===== config.mk =====
export PLATFORM = ihp-sg13g2
export DESIGN_NAME = alu_share_arb
export DESIGN_NICKNAME = d
export VERILOG_FILES = /design/src/rtl/alu_defs.sv /design/src/rtl/rr_arbiter.sv /design/src/rtl/alu_share_arb.sv
export SDC_FILE = /design/constraint.sdc
export NUM_CORES = 1
export LEC_CHECK = 0
export BUFFER_PORTS_ARGS = -buffer_cell sg13g2_buf_4
export CORE_AREA = 24 24 173 176
export DETAILED_ROUTE_END_ITERATION = 7
export DIE_AREA = 0 0 197 200
export PLACE_DENSITY = 0.74
export SLEW_MARGIN = 20
export SYNTH_ARGS = -nofsm -noshare
export SYNTH_HDL_FRONTEND = slang
export SYNTH_SLANG_ARGS = --single-unit
export TNS_END_PERCENT = 10

===== constraint.sdc =====
create_clock -name clk -period 0.8 [get_ports clk]
set_input_delay 0.16 -clock clk [delete_from_list [all_inputs] [get_ports clk]]
set_output_delay 0.16 -clock clk [all_outputs]
set_load 0.005 [all_outputs]

===== src/rtl/alu_defs.sv =====
// Shared ALU definitions: word width and alusel opcode map used by every block
// that drives or shares the combinational ALU.
package alu_defs;

  localparam int WORD_WIDTH = 32;

  typedef logic [3:0] alusel_t;

  // Codes not listed here are undefined; the ALU answers them with res = 0, zero = 1.
  localparam alusel_t ALUSEL_ADD  = 4'h0;
  localparam alusel_t ALUSEL_SUB  = 4'h1;
  localparam alusel_t ALUSEL_AND  = 4'h2;
  localparam alusel_t ALUSEL_OR   = 4'h3;
  localparam alusel_t ALUSEL_XOR  = 4'h4;
  localparam alusel_t ALUSEL_SLL  = 4'h6;
  localparam alusel_t ALUSEL_SRL  = 4'h7;
  localparam alusel_t ALUSEL_SRA  = 4'h8;
  localparam alusel_t ALUSEL_SLT  = 4'h9;
  localparam alusel_t ALUSEL_SLTU = 4'hA;

  localparam alusel_t ALUSEL_DEFAULT = ALUSEL_ADD;

endpackage


===== src/rtl/rr_arbiter.sv =====
// Combinational round-robin arbiter: searches from ptr+1 (mod N) for the first
// asserted request and returns a one-hot grant plus its encoded index.
module rr_arbiter #(
  parameter int N     = 2,
  parameter int IDX_W = 2
) (
  input  logic [N-1:0]     req,
  input  logic [IDX_W-1:0] ptr,
  input  logic             en,
  output logic [N-1:0]     gnt,
  output logic [IDX_W-1:0] idx
);

  logic w_found;

  always_comb begin
    gnt     = '0;
    idx     = '0;
    w_found = 1'b0;
    // Offsets are scanned in priority order; k is compared rather than used as
    // an index so every select stays constant after unrolling.
    for (int off = 1; off <= N; off++) begin
      for (int k = 0; k < N; k++) begin
        if (en && !w_found && req[k] && (k == ((int'(ptr) + off) % N))) begin
          gnt[k]  = 1'b1;
          idx     = IDX_W'(k);
          w_found = 1'b1;
        end
      end
    end
  end

endmodule


===== src/rtl/alu_share_arb.sv =====
// Shares one combinational ALU between NUM_REQ requesters through a 2-stage
// pipeline (command, result). Define ALU_ARB_PRIO0_EN to give requester 0 absolute priority.
module alu_share_arb
  import alu_defs::*;
#(
  parameter int NUM_REQ = 2,
  parameter int ID_W    = 2
) (
  input  logic                          clk,
  input  logic                          nrst,
  input  logic [NUM_REQ-1:0]            req_valid,
  output logic [NUM_REQ-1:0]            req_ready,
  input  logic [NUM_REQ*WORD_WIDTH-1:0] req_opa,
  input  logic [NUM_REQ*WORD_WIDTH-1:0] req_opb,
  input  logic [NUM_REQ*4-1:0]          req_sel,
  output logic [WORD_WIDTH-1:0]         alu_opA,
  output logic [WORD_WIDTH-1:0]         alu_opB,
  output logic [3:0]                    alu_sel,
  input  logic [WORD_WIDTH-1:0]         alu_res,
  input  logic                          alu_zero,
  output logic                          rsp_valid,
  input  logic                          rsp_ready,
  output logic [ID_W-1:0]               rsp_id,
  output logic [WORD_WIDTH-1:0]         rsp_res,
  output logic                          rsp_zero
);

  logic [ID_W-1:0]       r_ptr;
  logic                  r_cmd_vld_p0;
  logic [ID_W-1:0]       r_cmd_id_p0;
  logic [WORD_WIDTH-1:0] r_cmd_a_p0;
  logic [WORD_WIDTH-1:0] r_cmd_b_p0;
  alusel_t               r_cmd_sel_p0;
  logic                  r_rsp_vld_p1;
  logic [ID_W-1:0]       r_rsp_id_p1;
  logic [WORD_WIDTH-1:0] r_rsp_res_p1;
  logic                  r_rsp_zero_p1;

  logic                  w_stall;
  logic                  w_accept;
  logic                  w_ptr_upd;
  logic [NUM_REQ-1:0]    w_gnt;
  logic [ID_W-1:0]       w_win_idx;
  logic [NUM_REQ-1:0]    w_rr_req;
  logic                  w_rr_en;
  logic [NUM_REQ-1:0]    w_rr_gnt;
  logic [ID_W-1:0]       w_rr_idx;
  logic [WORD_WIDTH-1:0] w_win_a;
  logic [WORD_WIDTH-1:0] w_win_b;
  alusel_t               w_win_sel;

  assign w_stall = r_rsp_vld_p1 & ~rsp_ready;

  rr_arbiter #(
    .N     (NUM_REQ),
    .IDX_W (ID_W)
  ) u_rr_arbiter (
    .req (w_rr_req),
    .ptr (r_ptr),
    .en  (w_rr_en),
    .gnt (w_rr_gnt),
    .idx (w_rr_idx)
  );

`ifdef ALU_ARB_PRIO0_EN
  // Requester 0 bypasses the rotation; the others share the pointer among themselves.
  assign w_rr_req  = {req_valid[NUM_REQ-1:1], 1'b0};
  assign w_rr_en   = ~w_stall & ~req_valid[0];
  assign w_gnt     = (~w_stall & req_valid[0]) ? NUM_REQ'(1) : w_rr_gnt;
  assign w_win_idx = req_valid[0] ? '0 : w_rr_idx;
  assign w_ptr_upd = |w_rr_gnt;
`else
  assign w_rr_req  = req_valid;
  assign w_rr_en   = ~w_stall;
  assign w_gnt     = w_rr_gnt;
  assign w_win_idx = w_rr_idx;
  assign w_ptr_upd = |w_rr_gnt;
`endif

  assign w_accept  = |w_gnt;
  assign req_ready = w_gnt;

  // One-hot mux of the winner's packed fields.
  always_comb begin
    w_win_a   = '0;
    w_win_b   = '0;
    w_win_sel = ALUSEL_DEFAULT;
    for (int i = 0; i < NUM_REQ; i++) begin
      if (w_gnt[i]) begin
        w_win_a   = req_opa[i*WORD_WIDTH +: WORD_WIDTH];
        w_win_b   = req_opb[i*WORD_WIDTH +: WORD_WIDTH];
        w_win_sel = req_sel[i*4 +: 4];
      end
    end
  end

  // Stage p0: granted command register
  always_ff @(posedge clk or negedge nrst) begin
    if (!nrst) begin
      r_ptr        <= ID_W'(NUM_REQ - 1);
      r_cmd_vld_p0 <= 1'b0;
      r_cmd_id_p0  <= '0;
      r_cmd_a_p0   <= '0;
      r_cmd_b_p0   <= '0;
      r_cmd_sel_p0 <= ALUSEL_DEFAULT;
    end else begin
      if (w_ptr_upd) begin
        r_ptr <= w_win_idx;
      end
      if (!w_stall) begin
        r_cmd_vld_p0 <= w_accept;
        if (w_accept) begin
          r_cmd_id_p0  <= w_win_idx;
          r_cmd_a_p0   <= w_win_a;
          r_cmd_b_p0   <= w_win_b;
          r_cmd_sel_p0 <= w_win_sel;
        end
      end
    end
  end

  assign alu_opA = r_cmd_a_p0;
  assign alu_opB = r_cmd_b_p0;
  assign alu_sel = r_cmd_vld_p0 ? r_cmd_sel_p0 : ALUSEL_DEFAULT;

  // Stage p1: ALU result register
  always_ff @(posedge clk or negedge nrst) begin
    if (!nrst) begin
      r_rsp_vld_p1  <= 1'b0;
      r_rsp_id_p1   <= '0;
      r_rsp_res_p1  <= '0;
      r_rsp_zero_p1 <= 1'b0;
    end else if (!w_stall) begin
      r_rsp_vld_p1  <= r_cmd_vld_p0;
      r_rsp_id_p1   <= r_cmd_id_p0;
      r_rsp_res_p1  <= alu_res;
      r_rsp_zero_p1 <= alu_zero;
    end
  end

  assign rsp_valid = r_rsp_vld_p1;
  assign rsp_id    = r_rsp_id_p1;
  assign rsp_res   = r_rsp_res_p1;
  assign rsp_zero  = r_rsp_zero_p1;

endmodule

# After elaboration in Yosys (flattened, before gate mapping)
# Index checks and enable logic that the tools add are counted.
# classes
n_addsub,2
n_eq_ne,2
muxes,16
bitwise_logic,5
n_reduce_logical,18
# op_table
op,n
$mux 32,4
$logic_not 32->1,2
$mux 4,3
$logic_and 1x1->1,11
$mux 1,9
$eq 2x2->1 const A,2
$logic_not 1->1,3
$add 1x1->1 const B,2
$and 1x1->1 const A,2
$not 1->1,2
$reduce_and 2->1,1
$reduce_or 2->1,1
$and 1x1->1,1
# word_totals
regBits,106
output_inout_bits,106
word_cells,53

# Logic depth before layout (Yosys ltp)
# Gate-level depths: netlist (run 1).
# depth
ltp_word,23
mapped_depth,7
mapped_depth_nobuf,3

# Modules after synthesis
# From an unflattened synthesis (run 1), not the netlist that was laid out.
# hier_totals
cells_unflattened,628
hier_area_um2,10545.3
# by_module_without_submodules
module,n_inst,cells_per_inst,area_each_um2
alu_share_arb,1,620,10467.3
rr_arbiter,1,8,78.0

# Worst setup path before layout (run 1)
# OpenSTA, ideal clock, no wires.
# synth_timing
path_type,register to register
startpoint,register r_rsp_vld_p1 (netlist: rsp_valid)
endpoint,register r_rsp_id_p1[0] (netlist: rsp_id[0])
arrival_time_ns,0.667
t_required_ns,0.678
slack_ns,0.011
stages_incl_launch_ff,5
cell_sequence,dfrbpq_1 -> nor2b_1 -> buf_2 -> buf_2 -> mux2_1
# synth_via
elab_chain_len,1
# synth_lines
element,line,rtl
from (decl),alu_share_arb.sv:34,logic r_rsp_vld_p1;
from (signal assigned),alu_share_arb.sv:134,r_rsp_vld_p1 <= r_cmd_vld_p0;
$and 1x1->1,alu_share_arb.sv:52,assign w_stall = r_rsp_vld_p1 & ~rsp_ready;
to (signal assigned),alu_share_arb.sv:135,r_rsp_id_p1 <= r_cmd_id_p0;
to (decl),alu_share_arb.sv:35,logic [ID_W-1:0] r_rsp_id_p1;
# Every way passes these cells.
# A chain may end at the register's enable or synchronous reset.

# Worst setup path after layout (run 1)
# layout_timing
startpoint,register r_ptr[0]
endpoint,output port req_ready[1]
# layout_via
elab_chain_len,20
# layout_lines
element,line,rtl
from (decl),alu_share_arb.sv:28,logic [ID_W-1:0] r_ptr;
from (signal assigned),alu_share_arb.sv:100,r_ptr <= ID_W'(NUM_REQ - 1);
from (signal assigned),alu_share_arb.sv:108,r_ptr <= w_win_idx;
$add 1x1->1,rr_arbiter.sv:24,if (en && !w_found && req[k] && (k == ((int'(ptr) + off) % N))) begin
$and 1x1->1 (no line),n/a,
$logic_not 32->1,rr_arbiter.sv:24,
$logic_and 1x1->1,rr_arbiter.sv:24,
$mux 1,rr_arbiter.sv:24,
$logic_not 1->1,rr_arbiter.sv:24,
$logic_and 1x1->1 (3 in a row),rr_arbiter.sv:24,
$mux 1,rr_arbiter.sv:24,
$logic_not 1->1,rr_arbiter.sv:24,
$logic_and 1x1->1 (3 in a row),rr_arbiter.sv:24,
$mux 1,rr_arbiter.sv:24,
$logic_not 1->1,rr_arbiter.sv:24,
$logic_and 1x1->1 (3 in a row),rr_arbiter.sv:24,
$mux 1 *,rr_arbiter.sv:24,
to (decl),alu_share_arb.sv:12,"output logic [NUM_REQ-1:0] req_ready,"
# Mark *: on every way between the ends. The rest lies on a longest branch, timed or not.

==> results.cfg, run 1 <==
[status]
status = finished with violations
violations = fanout limit, setup timing

[finish]
stdcell_count = 908
antenna_cells = 0
area_growth_pct = 75.1
drive_above_1_share = 0.487
fin_nets = 1078
fill_cells = 853
post-route-cell-area_um2 = 16800

[grt]
grt_pass1_vias = 5981
antenna_found_initial = 0
grt_util_all_layers = 0.109
grt_first_pass_wirelength_um = 47700
grt_max_degree = 17
grt-ovfl-total = 0

[cts]
cts_tree = built
cts_buffers = 17
ctsRootBufferMaster = buf_8
cts_buffer_depth = 2
htreeDepth = 4
clkTransAtPathRegs_ns = 0.03
postCtsHoldBufs = 0
insertion_delay_ns = 0.30
cts.sinks = 106

[min_path]
hold_end = alu_opA[15]
min_path_type = input port to register
hold_path_depth = 3
min_from = req_opa[47]

[timing]
finalHoldViolations = 0
finalCritPeriodShare = 1.35
rsz0062_at_grt = true
slew_violations = 0
maxSlewHeadroom = 0.924
drv_fanout = 1
skew_ns = 0.00507
min_period_ns = 1.08
setup_viol_count_final = 111
holdWs_ns = 0.0476
timing.fmax_mhz = 927
finalWorstSetupSlack_ns = -0.278
final.setup.tns_ns = -15.68
tightest_slew_ns = 0.190

[synthesis]
synth_common_cells = nand4_1, dfrbpq_1, nand3_1, o21ai_1, buf_2
synth_flop_cell = dfrbpq_1
postSynthCellCount = 499
syn-cell-area_um2 = 9580
synth_top_area_share = 0.542
synth_nets = 673
ys_warn_count = 1
ys_seq_area_frac = 0.542
synthDistinctLibCells = 22
synth.most_common_cell = nand4_1
syn_avg_cell_area_um2 = 19.2
ys_top_cells_by_area = dfrbpq_1, nand4_1, nand3_1
synth_top_area_cell = dfrbpq_1
ys_ff_latch = 106

[die]
initial_core_util = 0.437
num_io_pins = 280
tapCellCount = 0
die_area_um2 = 39400
rows = 39
core_area_um2 = 21900
die_w_um = 197
die_y_um = 200

[worst_setup_path]
start_kind = register
arrival_ns = 0.92
cp-end-kind = output port
reg2reg_from = rsp_valid
cp_max_fo = 3
cp.required_ns = 0.64
worstRegToRegCells = 9
path_class = register to output port
reg2reg_slack_ns = -0.22
r2r_end = alu_opB[14]

[placement]
dpl.cell_count = 868
dp_hpwl_um = 26600
place_congestion = 0.645
io_buffers = 278
dpl_cell_area_um2 = 14800

[power]
p_leak_nw = 530
vdd_drop_max_mv = 14.5
powerDensity_nw_per_um2 = 1070

[detailed_routing]
routedWlPerCell_um = 36.8
drtAntennaViolNets = 0
drc = 0
drt-initial-drc-count = 416
avgViaCountPerCell = 6.42
drt_wl_total_um = 33400
drt_first_pass_iters = 5
vias = 5831

[run]
max_cap_viol_count = 0
-- metrics by stage --
stage	util	power [mW]	worst slack, ns
after floorplan	-	10.1	0.0115
after global placement	0.675	12.6	-0.179
after detailed placement	0.675	12.8	-0.224
after CTS	0.740	17.7	-0.276
after global routing	0.764	18.6	-0.307
final	0.764	18.0	-0.278
-- worst max-delay path by stage --
stage	startpoint	to	cells after the start
2_1_floorplan	rsp_valid	rsp_id[0]	4
3_3_place_gp	rsp_ready	alu_opB[26]	7
3_5_place_dp	rsp_ready	alu_opB[6]	6
4_1_cts	rsp_valid	req_ready[0]	5
5_1_grt	r_ptr[0]	req_ready[1]	4
6_report	r_ptr[0]	req_ready[1]	4
-- state kept, by name, summed over array words and instances (netlist names) --
register / flops
r_ptr: 1
alu_opA: 32
alu_opB: 32
rsp_zero: 1
r_cmd_sel_p0: 4
rsp_valid: 1
r_cmd_vld_p0: 1
rsp_id: 1
r_cmd_id_p0: 1
rsp_res: 32
-- power by group --
part           switching, mW  internal, mW  total (mW)
registers              0.428          8.40        8.82
clock network           1.55          3.02        4.57
logic                   1.71          2.91        4.62
-- repair_timing --
| action | 4_1_cts | 5_1_grt |
|---|---|---|
| setup buffers | 11 | 6 |
| endpoints found under the setup margin | 111 | 125 |
| cloned | 0 | 0 |
| resized for setup | 58 | 58 |
| pin swaps | 53 | 96 |
-- layer usage --
metal	vias up	wire length [um]	track usage
Metal1	2822	-	-
Metal2	2806	16600	0.259
Metal3	203	15800	0.183
Metal4	0	1000	0.000342
Metal5	-	0	0
-- kinds of logic after synthesis --
| family | synth area share |
|---|---|
| AND/OR/NAND/NOR | 0.232 |
| buffers and inverters | 0.0925 |
| multiplexers | 0.0644 |
| other | 0.000758 |
| AO/OA/AOI/OAI | 0.0676 |
| flip-flops | 0.542 |
-- final cells by class --
type                    count  area [um^2]  area share
repair buffers            454         7240       0.432
multi-input cells         322         3510       0.209
clock inverters             6         32.7     0.00195
tie cells                   1         7.26    0.000433
inverters                   2         12.7    0.000757
clock buffers              17          749      0.0447
flip-flops and latches    106         5220       0.311
-- critical path: stages (launching register included) --
cell and delay [ns]:
dfrbpq_2 0.20, nand2b_2 0.11, buf_8 0.07, and3_2 0.16, buf_8 0.08
-- cells in the final DEF (no fill, tap or decap), drive strengths merged --
cell and instances:
and2 4, nand4 136, dfrbpq 106, a21oi 1, nor2b 1, buf 471
nand2 2, nand2b 3, a21o 1, inv 8, tielo 1, o21ai 69
mux2 34, and3 1, nor2 1, nand3 69
No activity file was read; power rests on OpenSTA's default activity.
==> run 2: changes to the inputs <==
Settings changed: CORE_AREA 24 24 173 176 to 24 24 196 156, DIE_AREA 0 0 197 200 to 0 0 220 180, MAX_ROUTING_LAYER set to Metal4, SKIP_CTS_REPAIR_TIMING set to 1.
==> run 2 against run 1 <==
Net effect:
- the flow still finishes with violations (fanout limit, setup timing)
- global-route usage increased by 3.4 points
- register-to-register slack gained 0.05 ns
- setup slack got worse by 0.0067 ns
- flip-flop and latch count is the same
- hold slack improved by 0.0012 ns
- design area shrank 6.1%
- clock-buffer cell count stayed put
- maximum frequency down 0.62%
- power is 3.4% lower
- wire length down 5.4%
- core utilization down 5.1 points
- highest routed layer unchanged
==> results.cfg, run 2 (same netlist as run 1, synthesis figures left out) <==
[cts]
clkTransAtPathRegs_ns = 0.03
ctsRootBufferMaster = buf_8
cts_buffer_depth = 2
htreeDepth = 4
cts_tree = built
insertion_delay_ns = 0.30
cts_buffers = 17
cts.sinks = 106

[grt]
grt_first_pass_wirelength_um = 45900
metal4_usage = 0.00142
metal2_usage = 0.263
gr-usage-metal3 = 0.158
top_usage_layer = Metal2
grt_pass1_vias = 5868
grt-ovfl-total = 0
grt_util_all_layers = 0.142
grt_max_degree = 17
antenna_found_initial = 0

[timing]
skew_ns = 0.00547
timing.fmax_mhz = 922
rsz0062_at_grt = true
drv_fanout = 1
maxSlewHeadroom = 0.931
finalHoldViolations = 0
setup_viol_count_final = 92
min_period_ns = 1.09
tightest_slew_ns = 0.172
finalCritPeriodShare = 1.36
holdWs_ns = 0.0487
slew_violations = 0
finalWorstSetupSlack_ns = -0.285

[die]
die_area_um2 = 39600
rows = 34
initial_core_util = 0.434
die_w_um = 220
num_io_pins = 280
core_area_um2 = 22100
tapCellCount = 0
die_y_um = 180

[min_path]
min_path_type = input port to register
min_from = req_opb[29]

[finish]
drive_above_1_share = 0.479
fin_nets = 1065
final_common_cell = buf_4
area_growth_pct = 64.5
fin_util = 0.713
fill_cells = 971
antenna_cells = 0
post-route-cell-area_um2 = 15700
layout_common_cells = buf_4, nand4_1, dfrbpq_1

[worst_setup_path]
arrival_ns = 0.93
cp-end-kind = output port
start_kind = register
cp.required_ns = 0.64
crit_start = r_ptr[0]
reg2reg_from = r_ptr[0]
path_class = register to output port
cp_max_fo = 4

[detailed_routing]
vias = 5684
routedWlPerCell_um = 35.3
drt_first_pass_iters = 5
drt-initial-drc-count = 384
drt_wl_total_um = 31600
avgViaCountPerCell = 6.35
drc = 0
drtAntennaViolNets = 0

[placement]
dp_slack_ns = -0.222
io_buffers = 278
dp_hpwl_um = 26500
place_congestion = 0.763
dpl_cell_area_um2 = 14700

[power]
powerDensity_nw_per_um2 = 1100
p_leak_nw = 568
vdd_drop_max_mv = 30.6

[run]
max_cap_viol_count = 0

[status]
status = finished with violations
violations = fanout limit, setup timing
-- run 2: changes by cell type in the layout (fill, tap and decap cells not counted), sizes merged --
cell / before / now
buf: 471 / 458
-- run 2: per-layer routing --
layer   wire length (um)  vias up
Metal5                 0        -
Metal4              1140        0
Metal2             16800     2686
Metal3             13700      209
Metal1                 -     2789
-- run 2: layout make-up --
| type | instances | area (um^2) | share of cell area |
|---|---|---|---|
| clock inverters | 6 | 32.7 | 0.00207 |
| tie cells | 1 | 7.26 | 0.000461 |
| inverters | 2 | 10.9 | 0.000691 |
| clock buffers | 17 | 749 | 0.0476 |
| repair buffers | 441 | 6210 | 0.394 |
| flip-flops and latches | 106 | 5240 | 0.332 |
| multi-input cells | 322 | 3500 | 0.222 |
-- run 2: report_power, final --
group	internal [mW]	switching [mW]	total, mW
logic	2.44	1.55	3.99
registers	8.42	0.412	8.83
clock network	3.02	1.55	4.57
total	13.9	3.52	17.4
-- run 2: final timing paths --
check                                       to  slack, ns  cells past startpoint
worst max-delay path              req_ready[1]      -0.29                      4
worst min-delay path               alu_opB[29]       0.05                      3
worst max register to register      alu_opA[9]      -0.17                      6
worst min register to register     rsp_res[24]       0.32                      1
max in group asynchronous          rsp_res[17]       0.39                      3
min in group asynchronous       r_cmd_id_p0[0]       0.10                      1
-- run 2: worst max-delay path, stage by stage, from the launching register on --
cell,delay [ns]
dfrbpq_2,0.19
nand2b_2,0.12
buf_8,0.08
and3_2,0.15
buf_8,0.08
-- run 2: per-stage QoR --
step	TNS [ns]	power (mW)	std cells
2_1_floorplan	0	10.1	499
3_3_place_gp	-12.15	12.6	863
3_5_place_dp	-14.91	12.7	863
4_1_cts	-10.41	17.3	886
5_1_grt	-12.97	18.0	895
6_report	-8.15	17.4	895
==> run 3: changes to the inputs <==
Settings changed: PLACE_DENSITY 0.74 to 0.89.
==> run 3 against run 2 <==
Net effect:
- the run still ends with fanout limit, setup timing unresolved
- clock-buffer cell count unchanged
- final cell count rose by 0.67%
- sequential power about the same
- hold slack improved by 0.0051 ns
- setup slack better by 0.021 ns
- critical endpoint unchanged
- largest power group unchanged
==> results.cfg, run 3 (same netlist as run 1, synthesis figures left out) <==
[detailed_routing]
avgViaCountPerCell = 6.48
wl_metal4_um = 1360
drt-initial-drc-count = 462
routedWlPerCell_um = 36.8
drt_first_pass_iters = 5
dr_wl_metal3_um = 14500
wl_metal2_um = 17300
drt_wl_total_um = 33200
vias = 5839
drc = 0
drtAntennaViolNets = 0

[grt]
grt_pass1_vias = 5941
grt_first_pass_wirelength_um = 45900
grt_max_degree = 17
grt_util_all_layers = 0.142
grt-ovfl-total = 0
antenna_found_initial = 0

[finish]
seq_area_um2 = 5240
fill_cells = 857
fin_util = 0.730
layout_common_cells = buf_4, nand4_1, dfrbpq_1
antenna_cells = 0
stdcell_count = 901
fin_nets = 1071
area_growth_pct = 68.3
multi_input_area_um2 = 3510
final_common_cell = buf_4
drive_above_1_share = 0.502

[timing]
finalWorstSetupSlack_ns = -0.264
drv_fanout = 1
min_period_ns = 1.06
finalHoldViolations = 0
maxSlewHeadroom = 0.932
finalCritPeriodShare = 1.33
rsz0062_at_grt = true
tightest_slew_ns = 0.171
timing.fmax_mhz = 940
slew_violations = 0
skew_ns = 0.00413
setup_viol_count_final = 112

[worst_setup_path]
cp_max_fo = 4
reg2reg_from = r_ptr[0]
cp.required_ns = 0.64
max_stage_delay_ns = 0.19
arrival_ns = 0.90
start_kind = register
worstPathCellList = nand2b_2 -> buf_1 -> and3_2 -> buf_8
path_class = register to output port
worstRegToRegCells = 6
reg2reg_slack_ns = -0.20
cp-end-kind = output port
r2r_end = alu_opB[2]
crit_slowest_cell = dfrbpq_2
critPathTopFamily = simple AND/OR/NAND/NOR gates
worst-path-buf-inv = 2

[cts]
cts_buffer_depth = 2
cts_buffers = 17
htreeDepth = 4
insertion_delay_ns = 0.30
cts_tree = built
ctsRootBufferMaster = buf_8
cts.sinks = 106
clkTransAtPathRegs_ns = 0.03

[power]
powerDensity_nw_per_um2 = 1100
vdd_drop_max_mv = 11.0
p_leak_nw = 576

[die]
initial_core_util = 0.434
die_y_um = 180
die_area_um2 = 39600
rows = 34
tapCellCount = 0
die_w_um = 220
core_area_um2 = 22100
num_io_pins = 280

[min_path]
min_path_type = input port to register
min_from = alu_res[0]
hold_path_depth = 2
hold_end = rsp_res[0]

[placement]
io_buffers = 278
place_congestion = 0.801
dp_hpwl_um = 26200
dpl.cell_count = 868
dp_slack_ns = -0.214

[status]
status = finished with violations
violations = fanout limit, setup timing

[run]
max_cap_viol_count = 0
[run 3: cell types whose count changed in the layout (fill, tap and decap cells not counted)]
cell	delta
buf_2	+6
inv_2	+1
dfrbpq_1	-4
inv_1	-1
buf_1	-11
buf_8	+11
buf_4	-4
dfrbpq_2	+4
nor2b_2	+1
buf_16	+4
nor2b_1	-1
[run 3: worst max-delay path by stage]
stage	start	to	slack [ns]	depth (start not counted)
6_report	r_ptr[0]	req_ready[1]	-0.26	4
5_1_grt	r_ptr[0]	req_ready[1]	-0.32	4
4_1_cts	rsp_valid	req_ready[0]	-0.38	5
3_5_place_dp	rsp_valid	alu_opB[28]	-0.21	5
3_3_place_gp	rsp_valid	alu_opB[27]	-0.22	5
2_1_floorplan	rsp_valid	rsp_id[0]	0.01	4
[run 3: layout make-up]
| cell class | instances | area share |
|---|---|---|
| clock buffers | 17 | 0.0465 |
| clock inverters | 6 | 0.00203 |
| inverters | 2 | 0.000788 |
| multi-input cells | 322 | 0.217 |
| flip-flops and latches | 106 | 0.325 |
| tie cells | 1 | 0.000450 |
| repair buffers | 447 | 0.407 |
[run 3: per-stage QoR]
stage               power, mW  hold slack (ns)  cell area (um^2)  TNS (ns)
floorplan                10.1            0.257              9580         0
global placement         12.6            0.286             14700    -17.23
detailed placement       12.7            0.303             14700    -16.52
CTS                      17.3           0.0319             15500    -18.03
global route             18.3          0.00807             16100    -16.16
finish                   17.7           0.0538             16100     -9.96
[run 3: power breakdown]
group | internal, mW | total (mW) | switching, mW
Clock | 3.02 | 4.57 | 1.56
Combinational | 2.61 | 4.27 | 1.65
Sequential | 8.42 | 8.83 | 0.412
[run 3: routing by layer]
layer / track usage / part of all wire / vias to the layer above
Metal2: 0.252 / 0.52 / 2780
Metal5: - / 0 / -
Metal3: 0.167 / 0.44 / 253
Metal1: - / - / 2806
Metal4: 0.000764 / 0.041 / 0
